This run uses the ASAP7 PDK with modified .lib files. The gates' delay, capacitance and power values were changed, so the results differ from those of the original ASAP7. The other PDK files (.lef, .gds, wire RC) are unchanged.

File: src/rtl/core_pkg.sv
// core_pkg: shared types and constants for the RV32I core.
// Holds the data-memory FSM states, funct3 width codes and the default watchdog limit.
package core_pkg;

   typedef enum logic [1:0] {
      IDLE,
      REQ,
      WAIT,
      DONE
   } dmem_state_t;

   localparam logic [2:0] F3_B  = 3'b000;
   localparam logic [2:0] F3_H  = 3'b001;
   localparam logic [2:0] F3_W  = 3'b010;
   localparam logic [2:0] F3_BU = 3'b100;
   localparam logic [2:0] F3_HU = 3'b101;

   localparam int TO_CYCLES_DEF = 255;

   // Low funct3 bits give the access size: 01 half, 10 word.
   function automatic logic misaligned(
      input logic [1:0] sz,
      input logic [1:0] off
   );
      return ((sz == 2'b01) && off[0]) ||
             ((sz == 2'b10) && (off != 2'b00));
   endfunction

endpackage

File: src/rtl/dmem_lane_align.sv
// dmem_lane_align: byte-lane steering for stores and lane extract/extend for loads.
// Ports: funct3/offset select size and lane; st_* store path; ld_* load path. Combinational.
module dmem_lane_align
   import core_pkg::*;
(
   input  logic [2:0]  funct3,
   input  logic [1:0]  offset,
   input  logic        is_store,
   input  logic [31:0] st_data,
   output logic [31:0] st_word,
   output logic [3:0]  st_strb,
   input  logic [31:0] ld_word,
   output logic [31:0] ld_data
);

   logic [31:0] shifted;

   always_comb begin
      st_word = st_data;
      st_strb = 4'b0000;
      if (is_store) begin
         unique case (funct3[1:0])
            2'b00: begin
               st_word = {4{st_data[7:0]}};
               st_strb = 4'b0001 << offset;
            end
            2'b01: begin
               st_word = {2{st_data[15:0]}};
               st_strb = offset[1] ? 4'b1100 : 4'b0011;
            end
            default: st_strb = 4'b1111;
         endcase
      end
   end

   assign shifted = ld_word >> {offset, 3'b000};

   always_comb begin
      ld_data = ld_word;
      unique case (funct3)
         F3_B:  ld_data = {{24{shifted[7]}}, shifted[7:0]};
         F3_BU: ld_data = {24'h0, shifted[7:0]};
         F3_H:  ld_data = {{16{shifted[15]}}, shifted[15:0]};
         F3_HU: ld_data = {16'h0, shifted[15:0]};
         default: ld_data = ld_word;
      endcase
   end

endmodule

File: src/rtl/dmem_access_unit.sv
// dmem_access_unit: MEM-stage data-memory controller; valid/ready request, pipeline freeze,
// store steering and load alignment. Ports: EX/MEM controls in, DMem_* bus, MemStall/
// MemRData/MisalignErr to pipeline. Optional watchdog: define DMEM_TIMEOUT_EN.
module dmem_access_unit
   import core_pkg::*;
#(
   parameter int ADDR_W    = 32,
   parameter int DATA_W    = 32,
   parameter int TO_CYCLES = TO_CYCLES_DEF
) (
   input  logic              clk,
   input  logic              rst,
   input  logic              ExMem_MemRead,
   input  logic              ExMem_MemWrite,
   input  logic [2:0]        ExMem_Funct3,
   input  logic [ADDR_W-1:0] ExMem_Addr,
   input  logic [DATA_W-1:0] ExMem_WData,
   output logic              DMem_Req,
   input  logic              DMem_Ready,
   output logic              DMem_We,
   output logic [ADDR_W-1:0] DMem_Addr,
   output logic [DATA_W-1:0] DMem_WData,
   output logic [3:0]        DMem_WStrb,
   input  logic              DMem_RValid,
   input  logic [DATA_W-1:0] DMem_RData,
   output logic              MemStall,
   output logic [DATA_W-1:0] MemRData,
   output logic              MisalignErr
);

   dmem_state_t state, nxt;

   logic              acc, mis, start, we_in, req, from_in;
   logic              we_q, to_hit, to_err;
   logic [2:0]        f3_q, f3_sel;
   logic [1:0]        off_q, off_sel;
   logic [3:0]        wstrb_q, st_strb;
   logic [ADDR_W-1:0] addr_q;
   logic [DATA_W-1:0] wdata_q, rdata_q, st_word, ld_data;

   assign acc     = ExMem_MemRead | ExMem_MemWrite;
   assign we_in   = ExMem_MemWrite & ~ExMem_MemRead;
   assign mis     = acc & misaligned(ExMem_Funct3[1:0], ExMem_Addr[1:0]);
   assign start   = acc & ~mis & ~rst;
   assign from_in = (state == IDLE);

   // Outside IDLE the load extract must use the fields latched at issue.
   assign f3_sel  = from_in ? ExMem_Funct3 : f3_q;
   assign off_sel = from_in ? ExMem_Addr[1:0] : off_q;

   dmem_lane_align u_align (
      .funct3   (f3_sel),
      .offset   (off_sel),
      .is_store (we_in),
      .st_data  (ExMem_WData),
      .st_word  (st_word),
      .st_strb  (st_strb),
      .ld_word  (DMem_RData),
      .ld_data  (ld_data)
   );

`ifdef DMEM_TIMEOUT_EN
   logic [7:0] cnt;
   logic       to_q;

   assign to_hit = ((state == REQ  && !DMem_Ready) ||
                    (state == WAIT && !DMem_RValid)) &&
                   (cnt == 8'(TO_CYCLES - 1));
   assign to_err = to_q;

   always_ff @(posedge clk) begin
      if (rst) begin
         cnt  <= '0;
         to_q <= 1'b0;
      end else begin
         to_q <= to_hit;
         if (nxt != state)
            cnt <= '0;
         else if (state == REQ || state == WAIT)
            cnt <= cnt + 8'd1;
      end
   end
`else
   assign to_hit = 1'b0;
   assign to_err = 1'b0;
`endif

   always_comb begin
      nxt = state;
      req = 1'b0;
      unique case (state)
         IDLE: if (start) begin
            req = 1'b1;
            nxt = DMem_Ready ? WAIT : REQ;
         end
         REQ: begin
            req = 1'b1;
            if (DMem_Ready)  nxt = WAIT;
            else if (to_hit) nxt = DONE;
         end
         WAIT: if (DMem_RValid || to_hit) nxt = DONE;
         DONE: nxt = IDLE;
         default: nxt = IDLE;
      endcase
   end

   always_ff @(posedge clk) begin
      if (rst) begin
         state   <= IDLE;
         addr_q  <= '0;
         wdata_q <= '0;
         wstrb_q <= '0;
         we_q    <= 1'b0;
         f3_q    <= '0;
         off_q   <= '0;
         rdata_q <= '0;
      end else begin
         state <= nxt;
         if (from_in && start) begin
            addr_q  <= {ExMem_Addr[ADDR_W-1:2], 2'b00};
            wdata_q <= st_word;
            wstrb_q <= st_strb;
            we_q    <= we_in;
            f3_q    <= ExMem_Funct3;
            off_q   <= ExMem_Addr[1:0];
         end
         // Result lives only in DONE so idle and error cycles retire zero.
         if (state == WAIT && DMem_RValid)
            rdata_q <= we_q ? '0 : ld_data;
         else if (state == DONE || to_hit)
            rdata_q <= '0;
      end
   end

   assign DMem_Req    = req;
   assign DMem_We     = req & (from_in ? we_in : we_q);
   assign DMem_Addr   = !req ? '0 :
                        from_in ? {ExMem_Addr[ADDR_W-1:2], 2'b00} : addr_q;
   assign DMem_WData  = !req ? '0 : from_in ? st_word : wdata_q;
   assign DMem_WStrb  = !req ? '0 : from_in ? st_strb : wstrb_q;
   assign MemStall    = start & (state != DONE);
   assign MemRData    = rdata_q;
   assign MisalignErr = (from_in & mis & ~rst) | to_err;

endmodule

File: config.mk
export PLATFORM = asap7
export DESIGN_NAME = dmem_access_unit
export DESIGN_NICKNAME = d
export VERILOG_FILES = /design/src/rtl/core_pkg.sv /design/src/rtl/dmem_lane_align.sv /design/src/rtl/dmem_access_unit.sv
export SDC_FILE = /design/constraint.sdc
export NUM_CORES = 1
export LEC_CHECK = 0
export BUFFER_PORTS_ARGS = -buffer_cell BUFx2_ASAP7_75t_R
export CORE_AREA = 0.5 0.5 13.3 16.1
export CORNER = TC
export DETAILED_ROUTE_END_ITERATION = 12
export DIE_AREA = 0 0 13.8 16.6
export PLACE_DENSITY = 0.84
export SYNTH_ARGS = -nofsm -noshare
export SYNTH_HDL_FRONTEND = slang
export SYNTH_SLANG_ARGS = --single-unit
export TC_NLDM_LIB_FILES = /design/modified/asap7sc7p5t_AO_RVT_TT_nldm_211120.lib /design/modified/asap7sc7p5t_INVBUF_RVT_TT_nldm_220122.lib /design/modified/asap7sc7p5t_OA_RVT_TT_nldm_211120.lib /design/modified/asap7sc7p5t_SIMPLE_RVT_TT_nldm_211120.lib /design/modified/asap7sc7p5t_SEQ_RVT_TT_nldm_220123.lib
File: constraint.sdc
# times in ps, capacitances in fF
create_clock -name clk -period 580 [get_ports clk]
set_input_delay 87 -clock clk [delete_from_list [all_inputs] [get_ports clk]]
set_output_delay 87 -clock clk [all_outputs]
set_load 1 [all_outputs]
File: asap7_excerpts/config.mk
# Excerpt of asap7/config.mk
# A value set with ?= is a default, which the design's own settings replace.
export DONT_USE_CELLS          = *x1p*_ASAP7* *xp*_ASAP7*
export DONT_USE_CELLS          += SDF* ICG*
export IO_PLACER_H             ?= M4
export IO_PLACER_V             ?= M5
export PLACE_DENSITY ?= 0.60
export MIN_ROUTING_LAYER       ?= M2
export MIN_CLK_ROUTING_LAYER   ?= M4
export MAX_ROUTING_LAYER       ?= M7
File: asap7_excerpts/tech.lef
# Excerpt of asap7/lef/asap7_tech_1x_201209.lef
LAYER M2
  TYPE ROUTING ;
  DIRECTION HORIZONTAL ;
  WIDTH 0.018 ;
  PITCH 0.045 0.036 ;
END M2
LAYER M3
  TYPE ROUTING ;
  DIRECTION VERTICAL ;
  PITCH 0.036 ;
  WIDTH 0.018 ;
END M3
LAYER M4
  TYPE ROUTING ;
  DIRECTION HORIZONTAL ;
  PITCH 0.048 ;
  WIDTH 0.024 ;
END M4
LAYER M5
  TYPE ROUTING ;
  DIRECTION VERTICAL ;
  PITCH 0.048 ;
  WIDTH 0.024 ;
END M5
LAYER M6
  TYPE ROUTING ;
  DIRECTION HORIZONTAL ;
  PITCH 0.064 ;
  WIDTH 0.032 ;
END M6
LAYER M7
  TYPE ROUTING ;
  DIRECTION VERTICAL ;
  PITCH 0.064 ;
  WIDTH 0.032 ;
  TYPE ROUTING ;
  DIRECTION VERTICAL ;
END M7
# Excerpt of asap7/lef/asap7sc7p5t_28_R_1x_220121a.lef
SITE asap7sc7p5t
  CLASS CORE ;
  SIZE 0.054 BY 0.270 ;
END asap7sc7p5t
File: asap7_excerpts/setRC.tcl
# Excerpt of asap7/setRC.tcl
# kohm/um and fF/um, for estimates until the routed wires are extracted.
set_layer_rc -layer M2 -resistance 4.62311E-02 -capacitance 1.84542E-01
set_layer_rc -layer M3 -resistance 3.63251E-02 -capacitance 1.53955E-01
set_layer_rc -layer M4 -resistance 2.03083E-02 -capacitance 1.89434E-01
set_layer_rc -layer M5 -resistance 1.93005E-02 -capacitance 1.71593E-01
set_layer_rc -layer M6 -resistance 1.18619E-02 -capacitance 1.76146E-01
set_layer_rc -layer M7 -resistance 1.25311E-02 -capacitance 1.47030E-01
set_wire_rc -signal -resistance 3.23151E-02 -capacitance 1.73323E-01
set_wire_rc -clock -resistance 5.13971E-02 -capacitance 1.44549E-01
File: asap7_excerpts/modified/cells.lib
/* modified .lib (not the original values) */
/* Excerpt of the modified library that the flow read. Cells: for some kinds of gate, the type with
   the most total area after synthesis of the first run. It also covers part of the worst setup path
   after layout of the first run. Delay tables are given for some arcs of that path, cut to the rows
   and columns near its slews and loads. Where several tables fit an arc's edges, the slowest sets
   its delay; tables that set no delay on this path are left out. The other tables are samples, cut
   to their first index points. All files have the units and conditions of the first. Everything
   else is left out. */
/* /design/modified/asap7sc7p5t_AO_RVT_TT_nldm_211120.lib (modified) */
library (asap7sc7p5t_AO_RVT_TT_nldm_211120) {
  delay_model : table_lookup;
  capacitive_load_unit (1,ff);
  leakage_power_unit : "1pW";
  time_unit : "1ps";
  voltage_unit : "1V";
  nom_voltage : 0.7;
  lu_table_template (delay_template_7x7_x1) {
    variable_1 : input_net_transition;
    variable_2 : total_output_net_capacitance;
  }
  cell (AO21x1_ASAP7_75t_R) {
    area : 0.08748;
    leakage_power () {
      value : 42.4665;
    }
    pin (Y) {
      direction : output;
      function : "(A1 * A2) + (B)";
    }
    pin (A1) {
      direction : input;
      capacitance : 0.489302;
      rise_capacitance : 0.489302;
      fall_capacitance : 0.481782;
    }
    pin (A2) {
      direction : input;
      capacitance : 0.501618;
      rise_capacitance : 0.501618;
      fall_capacitance : 0.501257;
    }
    pin (B) {
      direction : input;
      capacitance : 0.502249;
      rise_capacitance : 0.496769;
      fall_capacitance : 0.502249;
    }
  }
  cell (AO32x1_ASAP7_75t_R) {
    area : 0.11664;
    pin (Y) {
      direction : output;
      function : "(A1 * A2 * A3) + (B1 * B2)";
      timing () {
        related_pin : "B2";
        timing_sense : positive_unate;
        timing_type : combinational;
        when : "(A1 * A2 * !A3 * B1)";
        cell_fall (delay_template_7x7_x1) {
          index_1 ("20, 40");
          index_2 ("0.72, 1.44");
          values ( \
            "54.4856, 60.1454", \
            "65.5116, 71.1311" \
          );
        }
      }
    }
    pin (A1) {
      direction : input;
      capacitance : 0.442111;
      rise_capacitance : 0.43869;
      fall_capacitance : 0.442111;
    }
    pin (A2) {
      direction : input;
      capacitance : 0.366847;
      rise_capacitance : 0.366847;
      fall_capacitance : 0.3636;
    }
    pin (A3) {
      direction : input;
      capacitance : 0.409488;
      rise_capacitance : 0.409488;
      fall_capacitance : 0.405725;
    }
    pin (B1) {
      direction : input;
      capacitance : 0.389885;
      rise_capacitance : 0.389885;
      fall_capacitance : 0.389873;
    }
    pin (B2) {
      direction : input;
      capacitance : 0.352997;
      rise_capacitance : 0.352997;
      fall_capacitance : 0.348017;
    }
  }
}
/* /design/modified/asap7sc7p5t_INVBUF_RVT_TT_nldm_220122.lib (modified) */
library (asap7sc7p5t_INVBUF_RVT_TT_nldm_211120) {
  lu_table_template (delay_template_7x7_x1) {
    variable_1 : input_net_transition;
    variable_2 : total_output_net_capacitance;
  }
  cell (BUFx2_ASAP7_75t_R) {
    area : 0.0729;
    leakage_power () {
      value : 103.684;
    }
    pin (Y) {
      direction : output;
      function : "A";
    }
    pin (A) {
      direction : input;
      capacitance : 0.42208;
      rise_capacitance : 0.42208;
      fall_capacitance : 0.422042;
    }
  }
  cell (BUFx6f_ASAP7_75t_R) {
    area : 0.1458;
    pin (Y) {
      direction : output;
      function : "A";
      timing () {
        related_pin : "A";
        timing_sense : positive_unate;
        timing_type : combinational;
        cell_fall (delay_template_7x7_x1) {
          index_1 ("40, 80");
          index_2 ("2.88, 5.76");
          values ( \
            "35.7285, 38.779", \
            "46.6078, 49.9284" \
          );
        }
      }
    }
    pin (A) {
      direction : input;
      capacitance : 0.950267;
      rise_capacitance : 0.949335;
      fall_capacitance : 0.950267;
    }
  }
  cell (INVx1_ASAP7_75t_R) {
    area : 0.04374;
    leakage_power () {
      value : 34.788;
    }
    pin (Y) {
      direction : output;
      function : "!A";
      timing () {
        related_pin : "A";
        timing_sense : negative_unate;
        timing_type : combinational;
        cell_rise (delay_template_7x7_x1) {
          index_1 ("5, 10");
          index_2 ("0.72, 1.44, 2.88");
          values ( \
            "11.1896, 15.9428, 25.2323", \
            "14.093, 18.8178, 28.0469" \
          );
        }
      }
    }
    pin (A) {
      direction : input;
      capacitance : 0.43395;
      rise_capacitance : 0.43395;
      fall_capacitance : 0.433753;
    }
  }
}
/* /design/modified/asap7sc7p5t_OA_RVT_TT_nldm_211120.lib (modified) */
library (asap7sc7p5t_OA_RVT_TT_nldm_211120) {
  lu_table_template (delay_template_7x7_x1) {
    variable_1 : input_net_transition;
    variable_2 : total_output_net_capacitance;
  }
  power_lut_template (power_template_7x7_x1) {
    variable_1 : input_transition_time;
    variable_2 : total_output_net_capacitance;
  }
  cell (OA211x2_ASAP7_75t_R) {
    area : 0.11664;
    leakage_power () {
      value : 110.912;
    }
    pin (Y) {
      direction : output;
      function : "(A1 * B * C) + (A2 * B * C)";
      internal_power () {
        related_pin : "C";
        when : "(!A1 * A2 * B)";
        rise_power (power_template_7x7_x1) {
          index_1 ("5, 10, 20");
          index_2 ("1.44, 2.88");
          values ( \
            "0.107646, 0.111182", \
            "0.106519, 0.110134", \
            "0.105716, 0.109054" \
          );
        }
      }
    }
    pin (A1) {
      direction : input;
      capacitance : 0.47833;
      rise_capacitance : 0.473461;
      fall_capacitance : 0.47833;
    }
    pin (A2) {
      direction : input;
      capacitance : 0.50657;
      rise_capacitance : 0.506318;
      fall_capacitance : 0.50657;
    }
    pin (B) {
      direction : input;
      capacitance : 0.385936;
      rise_capacitance : 0.385936;
      fall_capacitance : 0.379798;
    }
    pin (C) {
      direction : input;
      capacitance : 0.396365;
      rise_capacitance : 0.396365;
      fall_capacitance : 0.387939;
    }
  }
  cell (OAI21x1_ASAP7_75t_R) {
    area : 0.11664;
    pin (Y) {
      direction : output;
      function : "(!A1 * !A2) + (!B)";
      timing () {
        related_pin : "A1";
        timing_sense : negative_unate;
        timing_type : combinational;
        cell_fall (delay_template_7x7_x1) {
          index_1 ("20, 40, 80");
          index_2 ("1.44, 2.88, 5.76");
          values ( \
            "22.6155, 30.4152, 44.9531", \
            "27.983, 37.1669, 53.0481", \
            "35.4602, 47.1441, 66.1299" \
          );
        }
      }
    }
    pin (A1) {
      direction : input;
      capacitance : 1.09015;
      rise_capacitance : 1.09015;
      fall_capacitance : 1.07511;
    }
    pin (A2) {
      direction : input;
      capacitance : 0.933447;
      rise_capacitance : 0.933447;
      fall_capacitance : 0.933374;
    }
    pin (B) {
      direction : input;
      capacitance : 1.22568;
      rise_capacitance : 1.22358;
      fall_capacitance : 1.22568;
    }
  }
}
/* /design/modified/asap7sc7p5t_SIMPLE_RVT_TT_nldm_211120.lib (modified) */
library (asap7sc7p5t_SIMPLE_RVT_TT_nldm_211120) {
  lu_table_template (delay_template_7x7_x1) {
    variable_1 : input_net_transition;
    variable_2 : total_output_net_capacitance;
  }
  power_lut_template (power_template_7x7_x1) {
    variable_1 : input_transition_time;
    variable_2 : total_output_net_capacitance;
  }
  cell (AND2x4_ASAP7_75t_R) {
    area : 0.1458;
    pin (Y) {
      direction : output;
      function : "(A * B)";
      timing () {
        related_pin : "A";
        timing_sense : positive_unate;
        timing_type : combinational;
        cell_rise (delay_template_7x7_x1) {
          index_1 ("20, 40, 80");
          index_2 ("5.76, 11.52");
          values ( \
            "38.9271, 48.2905", \
            "44.658, 54.1134", \
            "52.7701, 62.392" \
          );
        }
      }
    }
    pin (A) {
      direction : input;
      capacitance : 0.787571;
      rise_capacitance : 0.787571;
      fall_capacitance : 0.770108;
    }
    pin (B) {
      direction : input;
      capacitance : 0.759541;
      rise_capacitance : 0.758797;
      fall_capacitance : 0.759541;
    }
  }
  cell (AND3x1_ASAP7_75t_R) {
    area : 0.08748;
    leakage_power () {
      value : 54.4104;
    }
    pin (Y) {
      direction : output;
      function : "(A * B * C)";
    }
    pin (A) {
      direction : input;
      capacitance : 0.454111;
      rise_capacitance : 0.453609;
      fall_capacitance : 0.454111;
    }
    pin (B) {
      direction : input;
      capacitance : 0.425822;
      rise_capacitance : 0.425822;
      fall_capacitance : 0.416648;
    }
    pin (C) {
      direction : input;
      capacitance : 0.425263;
      rise_capacitance : 0.425263;
      fall_capacitance : 0.415243;
    }
  }
  cell (NAND2x1_ASAP7_75t_R) {
    area : 0.08748;
    leakage_power () {
      value : 48.3548;
    }
    pin (Y) {
      direction : output;
      function : "(!A) + (!B)";
      internal_power () {
        related_pin : "B";
        rise_power (power_template_7x7_x1) {
          index_1 ("5, 10, 20");
          index_2 ("0.72, 1.44");
          values ( \
            "0.143482, 0.14919", \
            "0.137838, 0.142309", \
            "0.132254, 0.135656" \
          );
        }
      }
    }
    pin (A) {
      direction : input;
      capacitance : 0.70303;
      rise_capacitance : 0.70303;
      fall_capacitance : 0.677319;
    }
    pin (B) {
      direction : input;
      capacitance : 0.703135;
      rise_capacitance : 0.702079;
      fall_capacitance : 0.703135;
    }
  }
  cell (NAND2x2_ASAP7_75t_R) {
    area : 0.1458;
    pin (Y) {
      direction : output;
      function : "(!A) + (!B)";
      timing () {
        related_pin : "B";
        timing_sense : negative_unate;
        timing_type : combinational;
        cell_rise (delay_template_7x7_x1) {
          index_1 ("5, 10, 20");
          index_2 ("5.76, 11.52, 23.04");
          values ( \
            "26.7237, 44.2943, 79.0672", \
            "29.218, 46.8458, 81.6378", \
            "34.6581, 52.2091, 87.2165" \
          );
        }
      }
    }
    pin (A) {
      direction : input;
      capacitance : 1.36466;
      rise_capacitance : 1.36466;
      fall_capacitance : 1.31175;
    }
    pin (B) {
      direction : input;
      capacitance : 1.44806;
      rise_capacitance : 1.44708;
      fall_capacitance : 1.44806;
    }
  }
  cell (NOR2x1_ASAP7_75t_R) {
    area : 0.08748;
    leakage_power () {
      value : 43.4933;
    }
    pin (Y) {
      direction : output;
      function : "(!A * !B)";
      timing () {
        related_pin : "A";
        timing_sense : negative_unate;
        timing_type : combinational;
        cell_rise (delay_template_7x7_x1) {
          index_1 ("5, 10");
          index_2 ("0.72, 1.44, 2.88");
          values ( \
            "17.1879, 22.3837, 32.6196", \
            "19.9724, 25.2093, 35.4984" \
          );
        }
      }
    }
    pin (A) {
      direction : input;
      capacitance : 0.821115;
      rise_capacitance : 0.790269;
      fall_capacitance : 0.821115;
    }
    pin (B) {
      direction : input;
      capacitance : 0.834088;
      rise_capacitance : 0.834088;
      fall_capacitance : 0.832062;
    }
  }
  cell (OR3x1_ASAP7_75t_R) {
    area : 0.08748;
    leakage_power () {
      value : 45.4418;
    }
    pin (Y) {
      direction : output;
      function : "(A) + (B) + (C)";
      timing () {
        related_pin : "A";
        timing_sense : positive_unate;
        timing_type : combinational;
        cell_rise (delay_template_7x7_x1) {
          index_1 ("5, 10, 20");
          index_2 ("0.72, 1.44");
          values ( \
            "15.4335, 18.9834", \
            "17.3773, 20.9205", \
            "20.7123, 24.2641" \
          );
        }
      }
    }
    pin (A) {
      direction : input;
      capacitance : 0.502783;
      rise_capacitance : 0.502783;
      fall_capacitance : 0.501;
    }
    pin (B) {
      direction : input;
      capacitance : 0.470103;
      rise_capacitance : 0.460482;
      fall_capacitance : 0.470103;
    }
    pin (C) {
      direction : input;
      capacitance : 0.470346;
      rise_capacitance : 0.459827;
      fall_capacitance : 0.470346;
    }
  }
  cell (TIELOx1_ASAP7_75t_R) {
    area : 0.04374;
    leakage_power () {
      value : 0.894019;
    }
    pin (L) {
      direction : output;
      function : "0";
    }
  }
  cell (XOR2x2_ASAP7_75t_R) {
    area : 0.16038;
    leakage_power () {
      value : 179.471;
    }
    pin (Y) {
      direction : output;
      function : "(A * !B) + (!A * B)";
      timing () {
        related_pin : "A";
        timing_sense : positive_unate;
        timing_type : combinational;
        when : "!B";
        cell_rise (delay_template_7x7_x1) {
          index_1 ("5, 10");
          index_2 ("1.44, 2.88");
          values ( \
            "39.4194, 46.1048", \
            "41.4837, 48.1645" \
          );
        }
      }
    }
    pin (A) {
      direction : input;
      capacitance : 0.837962;
      rise_capacitance : 0.763624;
      fall_capacitance : 0.837962;
    }
    pin (B) {
      direction : input;
      capacitance : 0.884548;
      rise_capacitance : 0.884548;
      fall_capacitance : 0.877547;
    }
  }
}
/* /design/modified/asap7sc7p5t_SEQ_RVT_TT_nldm_220123.lib (modified) */
library (asap7sc7p5t_SEQ_RVT_TT_nldm_220123) {
  lu_table_template (delay_template_7x7) {
    variable_1 : input_net_transition;
    variable_2 : total_output_net_capacitance;
  }
  power_lut_template (passive_power_template_7x1) {
    variable_1 : input_transition_time;
  }
  cell (DFFHQNx1_ASAP7_75t_R) {
    area : 0.2916;
    leakage_power () {
      value : 91.8948;
    }
    pin (QN) {
      direction : output;
      function : "IQN";
      timing () {
        related_pin : "CLK";
        timing_sense : non_unate;
        timing_type : rising_edge;
        cell_fall (delay_template_7x7) {
          index_1 ("20, 40");
          index_2 ("2.88, 5.76");
          values ( \
            "79.9429, 95.4801", \
            "86.9776, 102.517" \
          );
        }
      }
    }
    pin (CLK) {
      direction : input;
      capacitance : 0.370294;
      rise_capacitance : 0.370084;
      fall_capacitance : 0.370294;
      internal_power () {
        when : "(!D * !QN)";
        fall_power (passive_power_template_7x1) {
          index_1 ("5, 10");
          values ( \
            "0.441854, 0.439212" \
          );
        }
      }
    }
    pin (D) {
      direction : input;
      capacitance : 0.435881;
      rise_capacitance : 0.435881;
      fall_capacitance : 0.433451;
    }
    ff (IQN,IQNN) {
      clocked_on : "CLK";
      next_state : "!D";
    }
  }
}
The following results are with the modified .lib, not the original.
# --- Cells and area after synthesis of the first run, for the excerpt's cell types ---
synth_cell_usage:
  columns: ["cell", "count", "area_um2"]
  rows:
  - ["DFFHQNx1", 106, 30.910]
  - ["OA211x2", 130, 15.163]
  - ["NAND2x1", 99, 8.661]
  - ["AND3x1", 66, 5.774]
  - ["BUFx2", 76, 5.540]
  - ["AO21x1", 58, 5.074]
  - ["INVx1", 67, 2.931]
  - ["NOR2x1", 31, 2.712]
  - ["AO32x1", 18, 2.100]
  - ["OR3x1", 24, 2.100]
  - ["BUFx6f", 4, 0.583]
  - ["NAND2x2", 3, 0.437]
  - ["AND2x4", 2, 0.292]
  - ["OAI21x1", 2, 0.233]
  - ["XOR2x2", 1, 0.160]
  - ["TIELOx1", 1, 0.044]
  - ["types not in the excerpt (17)", 166, 23.313]
  - ["total", 854, 106.026]

# --- Worst setup path after layout of the first run, arc by arc ---
# Loads are pin plus wire capacitance. Wire resistance can move a delay away from a plain table lookup.
layout_path_start:
  path_type: "register to output"
  launch_clk_at_ps: 84.5
layout_arcs:
  columns: ["cell", "arc", "edges", "wire_delay_in_ps", "input_transition_ps", "fanout", "load_fF", "arc_delay_ps", "t_out_ps"]
  rows:
  - ["DFFHQNx1", "CLK -> QN", "rise -> fall", 0.0, 34.6, 3, 3.33, 87.3, 171.9]
  - ["BUFx6f", "A -> Y", "fall -> fall", 0.3, 48.3, 4, 4.05, 39.1, 211.2]
  - ["NAND2x2", "B -> Y", "fall -> rise", 0.6, 14.4, 6, 6.41, 33.0, 244.9]
  - ["AND2x4", "A -> Y", "rise -> rise", 1.3, 54.9, 7, 5.84, 47.5, 293.6]
  - ["OAI21x1", "A1 -> Y", "rise -> fall", 0.5, 29.2, 3, 3.30, 35.5, 329.7]
  - ["BUFx3", "A -> Y", "fall -> fall", 0.5, 74.3, 6, 5.26, 54.0, 384.2]
  - ["AO21x1", "A1 -> Y", "fall -> fall", 0.3, 25.1, 2, 1.13, 45.2, 429.6]
  - ["AO32x1", "B2 -> Y", "fall -> fall", 0.1, 21.0, 1, 1.08, 57.8, 487.6]
  - ["BUFx3", "A -> Y", "fall -> fall", 0.2, 24.1, 1, 1.25, 30.1, 517.9]
layout_path_end:
  arrival_time_ps: 518.0
  t_required_ps: 493.0
  setup_slack_ps: -25.0

The following results are with the modified .lib, not the original.
==> results of run 1 <==
tightest hold or removal path, delay by kind of cell:
family	cells	cell delay, ps
buffers and inverters	1	19
AOI/OAI and AO/OA	1	31
and+or+nand+nor	1	28
sequential cells by signal, indices dropped and copies added, names as in the netlist:
signal and cells:
MemRData 32, addr_q 30, f3_q 3, off_q 2, state 2, wdata_q 32, we_q 1, wstrb_q 4
layout by cell type (no fill, tap or decap), types with 2 or more instances in the layout:
| master | instances |
|---|---|
| AND2x2 | 12 |
| AND2x4 | 5 |
| AND3x1 | 65 |
| AND4x1 | 5 |
| AO21x1 | 58 |
| AO221x1 | 8 |
| AO31x2 | 12 |
| AO32x1 | 18 |
| BUFx12f | 2 |
| BUFx2 | 182 |
| BUFx3 | 70 |
| BUFx4 | 10 |
| BUFx4f | 3 |
| BUFx6f | 13 |
| DFFHQNx1 | 106 |
| INVx1 | 65 |
| INVx3 | 2 |
| NAND2x1 | 96 |
| NAND2x2 | 6 |
| NOR2x1 | 31 |
| OA211x2 | 130 |
| OA21x2 | 47 |
| OA22x2 | 7 |
| OA31x2 | 33 |
| OAI21x1 | 2 |
| OR2x2 | 9 |
| OR3x1 | 24 |
| OR4x1 | 10 |
| TIELOx1 | 2 |
metal layers:
metal,up-vias,track usage,share of wire
M1,3460,-,-
M2,4845,0.286,0.33
M3,776,0.287,0.53
M4,138,0.0244,0.10
M5,0,0.0383,0.036
M6,0,0,0
M7,-,0,0
stage by stage:
stage	power [uW]	util
final	482	0.645
after global placement	375	0.609
after CTS	471	0.630
after global routing	498	0.645
after detailed placement	377	0.609
after floorplan	338	-
cell type report:
cell class,instances,area share
well taps,114,0.0263
clock inverters,3,0.00403
multi-input cells,587,0.514
inverters,67,0.0236
repair buffers,270,0.177
flip-flops and latches,106,0.244
tie cells,2,0.000691
clock buffers,12,0.00968
cell families (layout without fill, tap and decap cells):
kind of cell / after synthesis / in the layout / synth area share
compound gates: 317 / 318 / 0.377
xor+xnor: 1 / 1 / 0.00151
buf+inv: 162 / 352 / 0.102
flops: 106 / 106 / 0.292
other cells: 1 / 2 / 0.000413
simple gates: 267 / 268 / 0.227
what timing repair did:
item | CTS | global route
hold buffers | 0 | 0
gates cloned | 2 | 6
gates resized for setup | 31 | 26
setup endpoints to repair | 67 | 66
pin swaps | 9 | 12
setup buffers | 15 | 16
where the power goes:
group	total [uW]	leakage, uW	switching [uW]	internal [uW]
Clock	91.9	0.00133	62.0	29.8
Combinational	196	0.0611	112	83.8
Sequential	194	0.00945	9.30	185
Total	482	0.0719	183	298
how the worst max path moves through the flow:
stage	to	slack, ps
2_1_floorplan	DMem_WData[26]	88
3_3_place_gp	DMem_WData[31]	17
3_5_place_dp	DMem_WData[31]	13
4_1_cts	DMem_WData[17]	-13
5_1_grt	DMem_WData[21]	-40
6_report	DMem_WData[21]	-25
==> impl_metrics.py, run 1 <==
metrics = {
    "timing": {
        "fin_worst_hold_slack_ps": 53.5,
        "timing.final.ws_setup_ps": -25.0,
        "rsz0062_at_grt": "true",
        "setup_tns_ps": -407,
        "worst_slew_pin_slew_ps": 153,
        "fin_worst_skew_ps": 5.45,
        "max_slew_margin": 0.522,
        "finalHoldViolCount": 0,
        "min_period_ps": 605,
        "finalCritPeriodShare": 1.04,
        "fmaxAchievable_mhz": 1650,
        "setup_violations": 26,
        "slew_viol_final": 0,
    },
    "routing": {
        "dr.pass1.iters": 4,
        "ant_nets": 0,
        "vias": 9219,
        "wl_m3_mm": 1.40,
        "drt-total-wl_mm": 2.67,
        "drt-m2-wl_um": 888,
        "drc_errors": 0,
        "drt_iter0_drc": 342,
        "viasPerCell": 7.94,
        "wl_per_cell_um": 2.30,
        "wl_m4_um": 277,
    },
    "synth": {
        "synth-seq-cells": 106,
        "yosys_warnings": 1,
        "yosysSeqAreaShare": 0.292,
        "synth_area_um2": 106,
        "synthArstFlopShare": 0,
        "synth_top_area_share": 0.292,
        "ys_top_cells_by_count": "130 x OA211x2, 106 x DFFHQNx1, 99 x NAND2x1",
        "ys_types": 33,
        "syn_avg_cell_area_um2": 0.124,
        "synth_flop_cell": "DFFHQNx1",
        "synth_largest_area_cell": "DFFHQNx1",
        "netlist_instances": 854,
        "yosysMostFrequentCell": "OA211x2",
        "synth.area.top_cells": "DFFHQNx1 29%, OA211x2 14%, NAND2x1 8.2%",
    },
    "critical_path": {
        "cp-end-kind": "primary output",
        "crit_slowest_cell": "DFFHQNx1",
        "r2r_slack_ps": 26,
        "path_buf_inv": 3,
        "r2r_cells": 9,
        "cp_top_family": "compound AO/OA/AOI/OAI gates",
        "cp_max_fo": 7,
        "critPathMostFrequentCell": "BUFx3",
        "crit_chain": "BUFx6f, NAND2x2, AND2x4, OAI21x1, BUFx3, AO21x1, AO32x1, BUFx3",
        "cp.depth": 8,
        "max_stage_delay_ps": 87,
        "critPathRequiredTime_ps": 493,
        "r2r-end": "MemRData[30]",
        "crit_type": "flop to primary output",
        "crit_start": "state[0]",
        "r2r_start": "state[0]",
        "worstPathArrival_ps": 518,
        "start_kind": "flop",
    },
    "min_path": {
        "worst_hold_path.endpoint": "wdata_q[29]",
        "min_from": "ExMem_WData[29]",
        "min_path_type": "input pin to flop",
        "holdPathStages": 3,
    },
    "final_layout": {
        "antenna_cells": 0,
        "fill_cells": 1019,
        "layout-drive-gt1-share": 0.530,
        "fin_nets": 1148,
        "ff_latch_area_um2": 30.9,
        "stdcell_count": 1161,
        "finish.instance_area_um2": 127,
        "multi_input_area_um2": 65.1,
        "syn_to_final_growth_pct": 19.4,
    },
    "cts": {
        "cts_root_buffer": "BUFx4",
        "clkTransAtPathRegs_ps": 37,
        "clkLatencyLatePin_ps": 85,
        "cts_buffer_depth": 2,
        "clock-sinks": 106,
        "cts_tree": "done",
        "cts_buffers": 9,
        "htree_levels": 3,
    },
    "floorplanning": {
        "dieArea_um2": 229,
        "start_util": 0.541,
        "ioPinCount": 209,
        "num_rows": 57,
        "dieHeight_um": 16.6,
        "core_um2": 196,
        "die_w_um": 13.8,
    },
    "pwr": {
        "vdd_drop_max_mv": 1.39,
        "powerDensity_mw_per_mm2": 3810,
        "p_leak_uw": 0.0719,
    },
    "grt": {
        "overflow": 0,
        "grt_max_degree": 85,
        "grt_pass1_wl_mm": 3.99,
        "grt_pass1_vias": 8199,
        "grt_use_total": 0.132,
    },
    "placed_design": {
        "post_dp_cell_area_um2": 119,
        "globalplace.congestion": 0.573,
        "post-place-ws_ps": 13.5,
        "place_inst": 1107,
        "dp_hpwl_mm": 1.84,
        "io_buffers": 206,
    },
    "outcome": {
        "status": "complete, but fails checks",
        "failed_checks": "setup timing",
    },
    "run": {
        "max-cap-violations": 0,
    },
}
Power figures use the tool's default switching activity.
==> run 2, diff against run 1 <==
Settings changed: RECOVER_POWER from default to 100.
The following results are with the modified .lib, not the original.
==> impl_metrics.py, run 2 (same netlist as run 1, synthesis figures left out) <==
metrics = {
    "outcome": {
        "status": "complete, but fails checks",
        "failed_checks": "setup timing",
    },
    "critical_path": {
        "cp_max_fo": 7,
        "crit_start": "state[0]",
        "cp_top_family": "compound AO/OA/AOI/OAI gates",
        "critPathMostFrequentCell": "BUFx3",
        "crit_type": "flop to primary output",
        "worstPathArrival_ps": 518,
        "start_kind": "flop",
        "cp-end-kind": "primary output",
        "path_buf_inv": 3,
        "critPathRequiredTime_ps": 493,
        "max_stage_delay_ps": 87,
        "crit_chain": "BUFx6f, NAND2x2, AND2x4, OAI21x1, BUFx3, AO21x1, AO32x1, BUFx3",
        "r2r_start": "state[0]",
        "crit_slowest_cell": "DFFHQNx1",
    },
    "timing": {
        "timing.final.ws_setup_ps": -25.1,
        "rsz0062_at_grt": "true",
        "worst_slew_pin_slew_ps": 153,
        "slew_viol_final": 0,
        "fmaxAchievable_mhz": 1650,
        "min_period_ps": 605,
        "finalHoldViolCount": 0,
        "finalCritPeriodShare": 1.04,
        "fin_worst_skew_ps": 5.43,
        "setup_violations": 26,
        "max_slew_margin": 0.522,
        "setup_tns_ps": -414,
    },
    "placed_design": {
        "io_buffers": 206,
        "dp_hpwl_mm": 1.84,
        "place_inst": 1107,
        "globalplace.congestion": 0.573,
        "post-place-ws_ps": 13.5,
    },
    "final_layout": {
        "antenna_cells": 0,
        "syn_to_final_growth_pct": 19.3,
        "final_cell_mix": "184 x BUFx2, 130 x OA211x2, 106 x DFFHQNx1",
        "stdcell_count": 1161,
        "layout-drive-gt1-share": 0.530,
        "layout_commonest_cell": "BUFx2",
        "fin_nets": 1148,
    },
    "grt": {
        "grt_pass1_wl_mm": 3.99,
        "grt_max_degree": 85,
        "grt_use_total": 0.132,
        "grt_pass1_vias": 8199,
        "overflow": 0,
    },
    "routing": {
        "ant_nets": 0,
        "dr.pass1.iters": 4,
        "vias": 9224,
        "drt-total-wl_mm": 2.67,
        "viasPerCell": 7.94,
        "wl_per_cell_um": 2.30,
        "drc_errors": 0,
        "drt_iter0_drc": 342,
    },
    "cts": {
        "cts_tree": "done",
        "cts_root_buffer": "BUFx4",
        "cts_buffers": 9,
        "clkTransAtPathRegs_ps": 37,
        "clkLatencyLatePin_ps": 85,
        "cts_buffer_depth": 2,
        "clock-sinks": 106,
        "htree_levels": 3,
        "cts-hold-fix-buffers": 0,
    },
    "pwr": {
        "vdd_drop_max_mv": 1.39,
        "p_leak_uw": 0.0719,
        "powerDensity_mw_per_mm2": 3810,
        "finalPower_uw": 482,
    },
    "floorplanning": {
        "start_util": 0.541,
        "ioPinCount": 209,
        "core_um2": 196,
        "die_w_um": 13.8,
        "dieArea_um2": 229,
        "dieHeight_um": 16.6,
        "num_rows": 57,
    },
    "min_path": {
        "min_path_type": "input pin to flop",
        "min_from": "ExMem_WData[29]",
    },
    "run": {
        "max-cap-violations": 0,
    },
}
[run 2: changes by cell type in the layout (fill, tap and decap cells not counted)]
cell | previous run | this run
BUFx2 | 182 | 184
BUFx3 | 70 | 68
[run 2: worst paths after layout]
path / endpoint / slack [ps] / cells past startpoint
setup / recovery: DMem_WData[21] / -25 / 8
hold / removal: wdata_q[29] / 53 / 3
setup reg to reg: MemRData[30] / 26 / 9
hold reg to reg: MemRData[2] / 94 / 2
[run 2: metal layers]
layer	wire length (um)	share of wire	GRT usage	vias up
M6	0	0	0	0
M1	-	-	-	3460
M4	276	0.10	0.0244	138
M2	890	0.33	0.286	4850
M3	1400	0.53	0.287	776
M7	0	0	0	-
M5	97	0.036	0.0383	0
[run 2: report_power, final]
group          internal [uW]  total (uW)  switching, uW  leakage (uW)
Clock                   29.8        91.9           62.1       0.00133
Combinational           83.7         196            112        0.0611
Sequential               185         194           9.30       0.00945
[run 2: cell type report]
cell class	count	area, um2
multi-input cells	587	65.1
repair buffers	270	22.4
fillers	1021	69.6
clock buffers	12	1.22
inverters	67	2.99
flip-flops and latches	106	30.9
clock inverters	3	0.510
well taps	114	3.32
tie cells	2	0.0875
[run 2: per-stage QoR]
step           area, um2  utilization  hold slack (ps)
2_1_floorplan        106            -              101
3_3_place_gp         119        0.609             92.7
3_5_place_dp         119        0.609             94.0
4_1_cts              124        0.630             50.8
5_1_grt              127        0.645             45.4
6_report             127        0.645             53.5
[run 2: worst register-to-register path, stage delays in order, from the launching register on]
cell      delay [ps]
DFFHQNx1          87
BUFx6f            39
NAND2x2           34
BUFx12f           38
BUFx3             26
BUFx3             31
AND3x1            48
OR4x1             25
OA211x2          106
OA31x2           105
[run 2: what timing repair did]
| action | in CTS | in global routing |
|---|---|---|
| gates cloned | 2 | 6 |
| resized for setup | 31 | 26 |
| setup endpoints to repair | 67 | 66 |
| setup buffers | 15 | 16 |
| pin swaps | 9 | 12 |
==> run 3, diff against run 2 <==
Settings changed: CORE_AREA 0.5 0.5 13.3 16.1 to 0.5 0.5 12.9 15.5, DIE_AREA 0 0 13.8 16.6 to 0 0 13.4 16, PLACE_DENSITY 0.84 to 0.89.
Clock period 580 ps to 780 ps, I/O delays scaled along.
The following results are with the modified .lib, not the original.
==> impl_metrics.py, run 3 (same netlist as run 1, synthesis figures left out) <==
metrics = {
    "min_path": {
        "worst_hold_path.endpoint": "addr_q[18]",
        "holdPathStages": 2,
        "min_from": "ExMem_Addr[18]",
        "min_path_type": "input pin to flop",
    },
    "cts": {
        "cts_buffer_depth": 2,
        "cts-hold-fix-buffers": 0,
        "clkLatencyLatePin_ps": 86,
        "cts_resized": 0,
        "post_cts.repair.setup_buffers": 0,
        "cts_root_buffer": "BUFx4",
        "clkTransAtPathRegs_ps": 35,
        "cts_tree": "done",
        "htree_levels": 3,
        "clock-sinks": 106,
        "cts_buffers": 9,
    },
    "routing": {
        "drt_iter0_drc": 407,
        "ant_nets": 0,
        "viasPerCell": 7.99,
        "drt-total-wl_mm": 2.47,
        "wl_per_cell_um": 2.24,
        "vias": 8818,
        "dr.pass1.iters": 4,
        "drc_errors": 0,
    },
    "timing": {
        "fmaxAchievable_mhz": 1330,
        "worst_slew_pin_slew_ps": 345,
        "rsz0062_at_grt": "false",
        "setup_violations": 0,
        "setup_tns_ps": 0,
        "finalCritPeriodShare": 0.961,
        "slew_viol_final": 72,
        "max_slew_margin": -0.0793,
        "finalHoldViolCount": 0,
        "min_period_ps": 749,
        "fin_worst_skew_ps": 5.79,
        "timing.final.ws_setup_ps": 30.6,
    },
    "final_layout": {
        "fill_cells": 970,
        "final_cell_mix": "212 x BUFx2, 130 x OA211x2, 106 x DFFHQNx1",
        "fin_nets": 1094,
        "layout_commonest_cell": "BUFx2",
        "layout-drive-gt1-share": 0.499,
        "antenna_cells": 0,
        "syn_to_final_growth_pct": 12.6,
    },
    "floorplanning": {
        "dieArea_um2": 214,
        "die_w_um": 13.4,
        "core_um2": 183,
        "ioPinCount": 209,
        "start_util": 0.580,
        "num_rows": 55,
        "dieHeight_um": 16,
    },
    "critical_path": {
        "r2r_cells": 6,
        "worstPathArrival_ps": 632,
        "r2r_start": "state[0]",
        "critPathRequiredTime_ps": 663,
        "max_stage_delay_ps": 104,
        "r2r_slack_ps": 79,
        "cp_max_fo": 25,
        "crit_slowest_cell": "DFFHQNx1",
        "crit_chain": "NAND2x2, BUFx2, AND2x2, OA211x2, OA211x2, AO21x1, BUFx2",
        "r2r-end": "MemRData[21]",
        "cp-end-kind": "primary output",
        "start_kind": "flop",
        "crit_type": "flop to primary output",
    },
    "grt": {
        "grt_pass1_wl_mm": 3.84,
        "grt_max_degree": 84,
        "grt_use_total": 0.137,
        "grt_pass1_vias": 7972,
        "overflow": 0,
    },
    "outcome": {
        "status": "complete, but fails checks",
        "failed_checks": "slew limit",
    },
    "run": {
        "max-cap-violations": 0,
    },
    "pwr": {
        "vdd_drop_max_mv": 0.926,
        "p_leak_uw": 0.0625,
        "powerDensity_mw_per_mm2": 2910,
    },
    "placed_design": {
        "io_buffers": 206,
        "dp_hpwl_mm": 1.80,
        "post-place-ws_ps": 87.0,
        "globalplace.congestion": 0.554,
    },
}
==> run 3: cell types whose count changed in the layout (fill, tap and decap cells not counted), moves of 3 or more <==
cell	change
AND2x4	-3
BUFx2	+28
BUFx3	-62
BUFx6f	-12
AND2x2	+3
==> run 3: final cells by class <==
type                    count  area (um2)  share of cell area
well taps                 110        3.21              0.0269
clock buffers              14        1.60              0.0134
flip-flops and latches    106        30.9               0.259
clock inverters             2       0.190             0.00159
inverters                  67        2.96              0.0248
tie cells                   2      0.0875            0.000733
multi-input cells         585        64.4               0.539
repair buffers            218        16.1               0.134
==> run 3: worst max-delay path by stage <==
stage | from | to | cells past startpoint | slack [ps]
2_1_floorplan | ExMem_Addr[1] | DMem_WData[23] | 9 | 230
5_1_grt | state[0] | DMem_Addr[23] | 5 | 9
3_3_place_gp | ExMem_Funct3[1] | DMem_WData[0] | 7 | 97
6_report | state[0] | DMem_WStrb[0] | 7 | 31
4_1_cts | state[0] | DMem_WData[10] | 6 | 14
3_5_place_dp | ExMem_Funct3[1] | DMem_WData[0] | 7 | 87
==> run 3: worst max-delay path: cells and delay by family, from the launching register on <==
family / cells / cell delay [ps]
AOI/OAI and AO/OA: 3 / 167
and+or+nand+nor: 2 / 149
buffers and inverters: 2 / 123
DFF: 1 / 104
==> run 3: per-layer routing <==
metal | share of wire | track usage | vias to the layer above | routed length [um]
M1 | - | - | 3350 | -
M2 | 0.33 | 0.294 | 4657 | 827
M3 | 0.53 | 0.299 | 668 | 1300
M4 | 0.097 | 0.0250 | 141 | 240
M5 | 0.040 | 0.0431 | 2 | 99
M6 | 0 | 0 | 0 | 0
M7 | 0 | 0 | - | 0
==> run 3: where the power goes <==
| part | internal, uW | total, uW | switching [uW] | leakage [uW] |
|---|---|---|---|---|
| sequential | 137 | 145 | 7.16 | 0.00945 |
| combinational | 52.0 | 130 | 77.7 | 0.0514 |
| clock | 27.9 | 72.9 | 45.0 | 0.00165 |
==> run 3: metrics by stage <==
step	instance area, um2	hold slack [ps]	total power, uW	utilization	instances
after floorplan	106	101	251	-	855
after global placement	118	91.9	276	0.643	1088
after detailed placement	118	93.8	277	0.643	1088
after CTS	119	79.4	347	0.653	1104
after global routing	119	75.5	360	0.653	1104
final	119	83.4	347	0.653	1104
